[config.mk]
export PLATFORM = asap7
export DESIGN_NAME = sel_rs
export DESIGN_NICKNAME = d
export VERILOG_FILES = /design/src/rtl/sel_rs_pkg.sv /design/src/rtl/sel_rs_wakeup.sv /design/src/rtl/sel_rs.sv
export SDC_FILE = /design/constraint.sdc
export NUM_CORES = 1
export LEC_CHECK = 0
export ABC_AREA = 0
export BUFFER_PORTS_ARGS = -buffer_cell BUFx4_ASAP7_75t_R
export CORE_MARGIN = 0.5
export CORE_UTILIZATION = 40
export CORNER = BC
export DETAILED_ROUTE_END_ITERATION = 16
export PLACE_DENSITY = 0.57
export SLEW_MARGIN = 20
export SYNTH_ARGS = -nofsm -noshare
export SYNTH_HDL_FRONTEND = slang
export SYNTH_HIERARCHICAL = 1
export SYNTH_MINIMUM_KEEP_SIZE = 0
export SYNTH_SLANG_ARGS = --single-unit
export TNS_END_PERCENT = 50
[constraint.sdc]
# times in ps, capacitances in fF
create_clock -name clk -period 503 [get_ports clk]
set_input_delay 150.9 -clock clk [delete_from_list [all_inputs] [get_ports clk]]
set_output_delay 150.9 -clock clk [all_outputs]
set_load 1 [all_outputs]
[src/rtl/sel_rs_pkg.sv]
// Shared types and constants for the select-unit reservation station.
// rs_entry_t is the default-width view of one station slot.
package sel_rs_pkg;

  localparam int DEF_DATA_W = 8;
  localparam int DEF_TAG_W  = 4;

  localparam int FLAG_WB_PC = 0;
  localparam int FLAG_IMM   = 1;

  typedef struct packed {
    logic                       valid;
    logic [DEF_DATA_W-1:0]      operand;
    logic [1:0][DEF_TAG_W-1:0]  dep_tag;
    logic [1:0]                 dep_rdy;
    logic [1:0][DEF_DATA_W-1:0] dep_val;
    logic [7:0]                 wbs;
    logic [7:0]                 flags;
    logic [DEF_TAG_W-1:0]       robid;
  } rs_entry_t;

endpackage

[src/rtl/sel_rs_wakeup.sv]
// Combinational CDB snoop for one slot: a pending source whose tag matches the
// broadcast becomes ready and takes the broadcast value.
module rs_entry_wakeup #(
  parameter int DATA_W = 8,
  parameter int TAG_W  = 4
) (
  input  logic                   cdb_valid,
  input  logic [TAG_W-1:0]       cdb_id,
  input  logic [DATA_W-1:0]      cdb_val,
  input  logic                   valid,
  input  logic [1:0][TAG_W-1:0]  dep_tag,
  input  logic [1:0]             dep_rdy_in,
  input  logic [1:0][DATA_W-1:0] dep_val_in,
  output logic [1:0]             dep_rdy_out,
  output logic [1:0][DATA_W-1:0] dep_val_out
);

  always_comb begin
    dep_rdy_out = dep_rdy_in;
    dep_val_out = dep_val_in;
    for (int k = 0; k < 2; k++) begin
      if (valid && cdb_valid && !dep_rdy_in[k] && (dep_tag[k] == cdb_id)) begin
        dep_rdy_out[k] = 1'b1;
        dep_val_out[k] = cdb_val;
      end
    end
  end

endmodule

[src/rtl/sel_rs.sv]
// Reservation station feeding the select FU: compacting age-ordered queue with
// CDB wakeup and oldest-ready issue through a registered FU interface.
module sel_rs
  import sel_rs_pkg::*;
#(
  parameter int DEPTH  = 4,
  parameter int DATA_W = DEF_DATA_W,
  parameter int TAG_W  = DEF_TAG_W
) (
  input  logic                       clk,
  input  logic                       rst,
  input  logic                       flush,
  input  logic                       disp_valid,
  output logic                       disp_ready,
  input  logic [DATA_W-1:0]          disp_operand,
  input  logic [1:0][TAG_W-1:0]      disp_dep_tag,
  input  logic [1:0]                 disp_dep_rdy,
  input  logic [1:0][DATA_W-1:0]     disp_dep_val,
  input  logic [7:0]                 disp_wbs,
  input  logic [7:0]                 disp_flags,
  input  logic [TAG_W-1:0]           disp_robid,
  input  logic                       cdb_valid,
  input  logic [TAG_W-1:0]           cdb_id,
  input  logic [DATA_W-1:0]          cdb_val,
  input  logic                       fu_busy,
  output logic                       issue_transmit,
  output logic [DATA_W-1:0]          issue_operand,
  output logic [1:0][DATA_W-1:0]     issue_depvals,
  output logic [7:0]                 issue_wbs,
  output logic [7:0]                 issue_flags,
  output logic [TAG_W-1:0]           issue_robid,
  output logic [$clog2(DEPTH+1)-1:0] count
);

  localparam int CNT_W = $clog2(DEPTH + 1);
  localparam int IDX_W = $clog2(DEPTH);

  // Local copy of the slot layout so widths follow this instance's parameters.
  typedef struct packed {
    logic                   valid;
    logic [DATA_W-1:0]      operand;
    logic [1:0][TAG_W-1:0]  dep_tag;
    logic [1:0]             dep_rdy;
    logic [1:0][DATA_W-1:0] dep_val;
    logic [7:0]             wbs;
    logic [7:0]             flags;
    logic [TAG_W-1:0]       robid;
  } entry_t;

  entry_t                 entries  [DEPTH];
  entry_t                 woke     [DEPTH];
  entry_t                 upper    [DEPTH];
  entry_t                 nxt      [DEPTH];
  logic [1:0]             woke_rdy [DEPTH];
  logic [1:0][DATA_W-1:0] woke_val [DEPTH];

  entry_t                 disp_entry;
  logic [1:0]             disp_rdy_eff;
  logic [1:0]             disp_rdy_snoop;
  logic [1:0][DATA_W-1:0] disp_val_snoop;

  logic                   sel_found;
  logic [IDX_W-1:0]       sel_idx;
  logic                   issue_fire;
  logic                   disp_fire;
  logic [CNT_W-1:0]       wr_idx;
  logic [CNT_W-1:0]       count_nxt;

  for (genvar g = 0; g < DEPTH; g++) begin : g_wake
    rs_entry_wakeup #(.DATA_W(DATA_W), .TAG_W(TAG_W)) u_wake (
      .cdb_valid   (cdb_valid),
      .cdb_id      (cdb_id),
      .cdb_val     (cdb_val),
      .valid       (entries[g].valid),
      .dep_tag     (entries[g].dep_tag),
      .dep_rdy_in  (entries[g].dep_rdy),
      .dep_val_in  (entries[g].dep_val),
      .dep_rdy_out (woke_rdy[g]),
      .dep_val_out (woke_val[g])
    );
  end

  // An immediate replaces source 1, so that source never waits.
  assign disp_rdy_eff = {disp_dep_rdy[1] | disp_flags[FLAG_IMM], disp_dep_rdy[0]};

  rs_entry_wakeup #(.DATA_W(DATA_W), .TAG_W(TAG_W)) u_wake_disp (
    .cdb_valid   (cdb_valid),
    .cdb_id      (cdb_id),
    .cdb_val     (cdb_val),
    .valid       (1'b1),
    .dep_tag     (disp_dep_tag),
    .dep_rdy_in  (disp_rdy_eff),
    .dep_val_in  (disp_dep_val),
    .dep_rdy_out (disp_rdy_snoop),
    .dep_val_out (disp_val_snoop)
  );

  always_comb begin
    disp_entry         = '0;
    disp_entry.valid   = 1'b1;
    disp_entry.operand = disp_operand;
    disp_entry.dep_tag = disp_dep_tag;
    disp_entry.dep_rdy = disp_rdy_snoop;
    disp_entry.dep_val = disp_val_snoop;
    disp_entry.wbs     = disp_wbs;
    disp_entry.flags   = disp_flags;
    disp_entry.robid   = disp_robid;
  end

  // Oldest-first select works on registered state, so a fresh wakeup or
  // dispatch waits one cycle before it can be chosen.
  always_comb begin
    sel_found = 1'b0;
    sel_idx   = '0;
    for (int i = DEPTH - 1; i >= 0; i--) begin
      if (entries[i].valid && (entries[i].dep_rdy == 2'b11)) begin
        sel_found = 1'b1;
        sel_idx   = IDX_W'(i);
      end
    end
  end

  assign disp_ready = (count < CNT_W'(DEPTH));
  assign disp_fire  = disp_valid && disp_ready;
  assign issue_fire = sel_found && !fu_busy && !issue_transmit;
  assign wr_idx     = count - CNT_W'(issue_fire);
  assign count_nxt  = count + CNT_W'(disp_fire) - CNT_W'(issue_fire);

  always_comb begin
    for (int i = 0; i < DEPTH; i++) begin
      woke[i]         = entries[i];
      woke[i].dep_rdy = woke_rdy[i];
      woke[i].dep_val = woke_val[i];
      upper[i]        = '0;
    end
    for (int i = 0; i < DEPTH - 1; i++) begin
      upper[i] = woke[i + 1];
    end
    for (int i = 0; i < DEPTH; i++) begin
      nxt[i] = (issue_fire && (IDX_W'(i) >= sel_idx)) ? upper[i] : woke[i];
      if (disp_fire && (wr_idx == CNT_W'(i))) begin
        nxt[i] = disp_entry;
      end
    end
  end

  // Flush clears the queue and kills the pending pulse but keeps the last
  // issued payload on the FU bus.
  always_ff @(posedge clk or negedge rst) begin
    if (!rst) begin
      for (int i = 0; i < DEPTH; i++) begin
        entries[i] <= '0;
      end
      count          <= '0;
      issue_transmit <= 1'b0;
      issue_operand  <= '0;
      issue_depvals  <= '0;
      issue_wbs      <= '0;
      issue_flags    <= '0;
      issue_robid    <= '0;
    end else if (flush) begin
      for (int i = 0; i < DEPTH; i++) begin
        entries[i] <= '0;
      end
      count          <= '0;
      issue_transmit <= 1'b0;
    end else begin
      for (int i = 0; i < DEPTH; i++) begin
        entries[i] <= nxt[i];
      end
      count          <= count_nxt;
      issue_transmit <= issue_fire;
      if (issue_fire) begin
        issue_operand <= entries[sel_idx].operand;
        issue_depvals <= entries[sel_idx].dep_val;
        issue_wbs     <= entries[sel_idx].wbs;
        issue_flags   <= entries[sel_idx].flags;
        issue_robid   <= entries[sel_idx].robid;
      end
    end
  end

  always_ff @(posedge clk) begin
    if (rst) begin
      assert (count <= CNT_W'(DEPTH))
        else $error("sel_rs count overflow");
    end
  end

endmodule
==> results of run 1 <==
## power groups by stage
| stage | clock network [W] | logic [W] | registers (W) |
|---|---|---|---|
| 2_1_floorplan | 0 | 0.000735 | 0.000903 |
| 3_3_place_gp | 0 | 0.000946 | 0.000926 |
| 3_5_place_dp | 0 | 0.000950 | 0.000926 |
| 4_1_cts | 0.000694 | 0.000954 | 0.000912 |
| 5_1_grt | 0.000716 | 0.000995 | 0.000920 |
| 6_report | 0.000689 | 0.000960 | 0.000912 |
## cells by family after synthesis
kind of cell | Yosys count | share of synthesized area, %
xor+xnor | 31 | 1.956
compound gates | 682 | 31.57
flops | 268 | 39.96
other cells | 1 | 0.01720
simple gates | 450 | 16.52
buf+inv | 441 | 9.898
fa+ha+maj | 1 | 0.08029
## metrics by stage
stage / total power, W / instance area [sq um]
6_report: 0.002561 / 282.5
5_1_grt: 0.002632 / 282.5
4_1_cts: 0.002559 / 282.5
3_5_place_dp: 0.001876 / 275.3
3_3_place_gp: 0.001872 / 275.3
2_1_floorplan: 0.001638 / 266.0
## final timing paths
kind / startpoint / end / cells past startpoint / slack, ps
min in group asynchronous: rst / entries[217] / 1 / 102
hold reg to reg: issue_depvals[13] / issue_depvals[13] / 1 / 39
max in group asynchronous: rst / count[1] / 2 / 292
setup / recovery: issue_transmit / issue_depvals[9] / 7 / 112
setup reg to reg: issue_transmit / issue_depvals[9] / 7 / 112
hold / removal: issue_depvals[13] / issue_depvals[13] / 1 / 39
## routing by layer
metal	vias to the layer above	routed length (microns)	global-route usage (%)
M6	0	8	0
M2	11772	2808	32.00
M5	15	171	2.030
M7	-	0	0
M3	1677	3713	26.58
M4	167	903	2.901
M1	6909	-	-
## area by class of cell
cell class                 count  area share [%]
multi-input combinational   1164           45.16
sequential                   268           35.96
timing repair buffer         152           5.517
inverter                     272           4.227
tie                          269           4.165
tap                          233           2.405
clock buffer                  27           2.348
clock inverter                 3          0.2219
## state kept, by name, indices dropped and copies added, names as in the netlist
| register | flops |
|---|---|
| entries | 220 |
| issue_depvals | 16 |
| issue_flags | 8 |
| issue_operand | 8 |
| issue_wbs | 8 |
| issue_robid | 4 |
| count | 3 |
| issue_transmit | 1 |
## cells in the final DEF (no fill, tap or decap), types with 6 or more instances in the layout
cell	n
TIEHIx1	269
BUFx8	7
NOR2x2	12
INVx1	270
OR2x2	62
BUFx4	119
AO21x2	80
AO22x1	54
AND2x2	99
BUFx16f	14
OR4x1	55
AND4x1	36
XOR2x2	25
NAND2x1	83
OAI21x1	36
AO21x1	103
OA211x2	206
AOI22x1	44
BUFx3	23
AO221x1	59
AND3x1	58
OR3x1	31
OA22x2	44
OA21x2	42
BUFx6f	9
XNOR2x2	6
DFFASRHQNx1	268
==> out/metrics.csv, run 1 <==
metric;value;unit
critPathLaunchType;register;
internal_power;0.001661;W
grt_pass1_wl;10900;microns
setup_viol;0;
period_needed;390.8;ps
clk_pin_slew;14;ps
hold_slack;38.61;ps
dp.cells;2358;
post_drt_wl_per_cell;3.185;microns
power.share.clock;26.9;%
ys_ff_latch;268;
postCtsSetupBuffers;0;
slew_viol_final;0;
p_switching;0.0008998;W
multi_input_area;127.6;sq um
setup_slack;112.2;ps
ant_nets;0;
critPathSlowestCell;OA211x2;
final_cells;2388;
synthFlopType;DFFASRHQNx1;
yosys-top-cells-area;DFFASRHQNx1 (40%), OA211x2 (9.5%), INVx1 (4.7%);
synth_area_leader_cell;DFFASRHQNx1;
gp_congestion;0.5677;
rsz0062_at_grt;false;
dp_hpwl;4350;microns
dp_worst_setup_slack;89.92;ps
path_buf_inv;3;
rows;93;
fmax;2.559;GHz
yosysTopAreaCellShare;39.96;%
power.density;9064;nW/um^2
crit_required;553;ps
skew;9.520;ps
async_reset_ff_share;100.0;%
drc_errors;0;
crit_fanout;45;
port_buffers;120;
insertion_delay;71;ps
synthCells;1874;
synth_common_cells;INVx1 (271), DFFASRHQNx1 (268), OA211x2 (206), BUFx2 (145), AO21x1 (103);
dr_total_vias;20540;
cp_slowest_stage_delay;61;ps
syn_to_final_growth;11.13;%
fp.dieW;26.21;microns
grt_max_degree;114;
die_h;26.21;microns
postLayoutCoreUtil;44.71;%
root_buffer;BUFx8;
ys_seq_area_share;39.96;%
switching_share;35.14;%
avgSynthCellArea;0.1357;sq um
postCtsResizedCells;0;
grt_pass1_vias;17866;
hold_viol;0;
cts-buffers-inserted;17;
cts_sinks;268;
fin_tns_setup;0;ps
cp_cell_sequence;BUFx3 > INVx1 > AOI211x1 > NAND2x2 > INVx2 > OA211x2 > AOI22x1;
layout-drive-gt1-share;35.87;%
num_io_pins;121;
drtIter0Drc;566;
wl;7605;microns
cts_tree;built;
vias_per_cell;8.601;
cts_buffer_depth;3;
worst_setup_path_end_kind;register;
slew_headroom;40.45;%
peakVddDrop;0.003762;V
postCtsHoldBufs;0;
track_usage;12.99;%
ff_latch_area;101.6;sq um
worst_pin_slew;190.6;ps
leakagePower;162.3;nW
antennaDiodeCount;0;
arrival;441;ps
dr.pass1.iters;7;
nFillCells;3258;
critPathTopFamily;buffers and inverters;
cts_htree_levels;1;
synth_area;254.2;sq um
ys_types;39;
status;completed;
yosysWarnings;37;
fin_nets;2217;
die_area;687.0;sq um
synth.most_common_cell;INVx1;
criticalPathCategory;reg -> reg;
min_path_type;reg -> reg;
maxCapViolCount;0;
seq_power_share;35.6;%
pwr-share-comb;37.5;%
min_period_over_period;77.69;%
core_region_area;631.9;sq um
initial_core_util;40.23;%
grt_overflow_total;0;
Note: power is estimated with default switching activity, not from simulation.
==> run 2: changes to the inputs <==
==> constraint.sdc (replaced) <==
# times in ps, capacitances in fF
create_clock -name clk -period 400 [get_ports clk]
set_input_delay 120 -clock clk [delete_from_list [all_inputs] [get_ports clk]]
set_output_delay 120 -clock clk [all_outputs]
set_load 1 [all_outputs]
==> run 2 against run 1 <==
Effect of this change:
- power grew 23%
- critical path depth fell by 1
- first-iteration DRC count up 16%
- cell count grew 0.50%
- setup slack lost 27 ps
- register-to-register slack got worse by 27 ps
- combinational power increased by 27%
- sequential share of layout area down 0.15 points
- non-clock buffer count increased by 15
- clock power up 16%
- sequential power grew 25%
- clock-buffer cell count is 1 lower
- largest cell class unchanged
==> out/metrics.csv, run 2 (synthesized netlist as in run 1, its figures left out) <==
metric;value;unit
status;completed;
gp_congestion;0.5678;
dr_total_vias;20501;
largest-register;entries;
power.density;11150;nW/um^2
layout_commonest_cell;INVx1;
most-common-layout-cells;INVx1 (270), TIEHIx1 (269), DFFASRHQNx1 (268);
dr_wl_m3;3551;microns
reg_top3;entries: 220 flops, issue_depvals: 16 flops;
fin_nets;2231;
wl;7468;microns
maxCapViolCount;0;
root_buffer;BUFx8;
arrival;363;ps
insertion_delay;68;ps
syn_to_final_growth;11.60;%
peakVddDrop;0.004958;V
grt_max_degree;110;
nFillCells;3205;
cp_cell_sequence;OA33x2 > AOI211x1 > NAND2x2 > INVx2 > OA211x2 > AOI22x1;
rsz0062_at_grt;false;
largest_register_ffs;220;
ant_nets;0;
pwr-share-comb;38.5;%
antennaDiodeCount;0;
drc_errors;0;
m2_length;2765;microns
fin_tns_setup;0;ps
slew_viol_final;0;
core_region_area;631.9;sq um
fmax;3.172;GHz
postCtsResizedCells;0;
slew_headroom;50.46;%
dp_hpwl;4420;microns
power.share.clock;25.3;%
switching_share;35.00;%
skew;7.840;ps
leakagePower;163.9;nW
wl_m4;991;microns
seq_power_share;36.2;%
grt_pass1_vias;18006;
min_path_type;reg -> reg;
vias_per_cell;8.542;
worst_pin_slew;158.5;ps
period_needed;315.3;ps
grt_pass1_wl;10850;microns
cp_slowest_stage_delay;61;ps
criticalPathCategory;reg -> reg;
die_h;26.21;microns
track_usage;12.87;%
die_area;687.0;sq um
cts_htree_levels;1;
layout-drive-gt1-share;36.23;%
cts_buffer_depth;3;
hold_viol;0;
critPathLaunchType;register;
postCtsHoldBufs;0;
port_buffers;120;
drtIter0Drc;654;
critPathSlowestCell;OA211x2;
cts_sinks;268;
initial_core_util;40.23;%
p_switching;0.001107;W
post_drt_wl_per_cell;3.112;microns
internal_power;0.002055;W
setup_viol;0;
postCtsSetupBuffers;0;
clk_pin_slew;14;ps
dr.pass1.iters;5;
cts-buffers-inserted;16;
rows;93;
min_period_over_period;78.82;%
grt_overflow_total;0;
worst_setup_path_end_kind;register;
fp.dieW;26.21;microns
power;0.003162;W
cts_tree;built;
crit_required;448;ps
num_io_pins;121;
crit_fanout;45;
run 2: cell types whose count changed in the layout (fill, tap and decap cells not counted), sizes merged:
| cell | before | now |
|---|---|---|
| BUF | 179 | 193 |
| INV | 274 | 272 |
run 2: layer usage:
layer  part of all wire, %  track usage, %  vias to the layer above
M1                       -               -                     6935
M2                      37           32.21                    11721
M3                      48           25.63                     1695
M4                      13           3.339                      146
M5                     2.1           1.842                        4
M6                   0.040         0.01863                        0
M7                       0               0                        -
run 2: worst max-delay path, delay by kind of cell, from the launching register on:
| kind | cells | cell delay, ps |
|---|---|---|
| buffers and inverters | 1 | 47 |
| flip-flops | 1 | 56 |
| AND/OR/NAND/NOR | 1 | 22 |
| AO/OA/AOI/OAI | 4 | 149 |
run 2: cell type report:
cell class / count / area, sq um / share of cell area [%]
tie: 269 / 11.77 / 4.147
tap: 233 / 6.794 / 2.395
clock inverter: 1 / 0.3791 / 0.1336
sequential: 268 / 101.6 / 35.81
clock buffer: 26 / 6.109 / 2.153
timing repair buffer: 167 / 17.57 / 6.192
multi-input combinational: 1164 / 127.6 / 44.96
inverter: 272 / 11.94 / 4.209
run 2: final timing paths:
check	start	depth (start not counted)	endpoint	slack (ps)
max in group asynchronous	rst	3	entries[66]	223
hold reg to reg	issue_wbs[7]	1	issue_wbs[7]	38
hold / removal	issue_wbs[7]	1	issue_wbs[7]	38
min in group asynchronous	rst	1	entries[217]	55
setup / recovery	entries[202]	6	issue_flags[7]	85
setup reg to reg	entries[202]	6	issue_flags[7]	85
run 2: power by group through the flow:
| stage | Combinational (W) | Sequential [W] | Clock (W) |
|---|---|---|---|
| 2_1_floorplan | 0.000924 | 0.00114 | 0 |
| 3_3_place_gp | 0.00120 | 0.00116 | 0 |
| 3_5_place_dp | 0.00120 | 0.00116 | 0 |
| 4_1_cts | 0.00121 | 0.00114 | 0.000810 |
| 5_1_grt | 0.00127 | 0.00115 | 0.000837 |
| 6_report | 0.00122 | 0.00114 | 0.000801 |
run 2: stage by stage:
stage	area, sq um	cells	setup slack, ps	hold WS [ps]	utilization (%)
floorplan	266.0	2142	115.6	37.21	-
global placement	276.7	2371	64.46	38.24	43.79
detailed placement	276.7	2371	61.60	38.56	43.79
CTS	283.2	2398	89.26	38.77	44.82
global route	283.7	2400	71.61	39.44	44.90
finish	283.7	2400	84.73	38.42	44.90
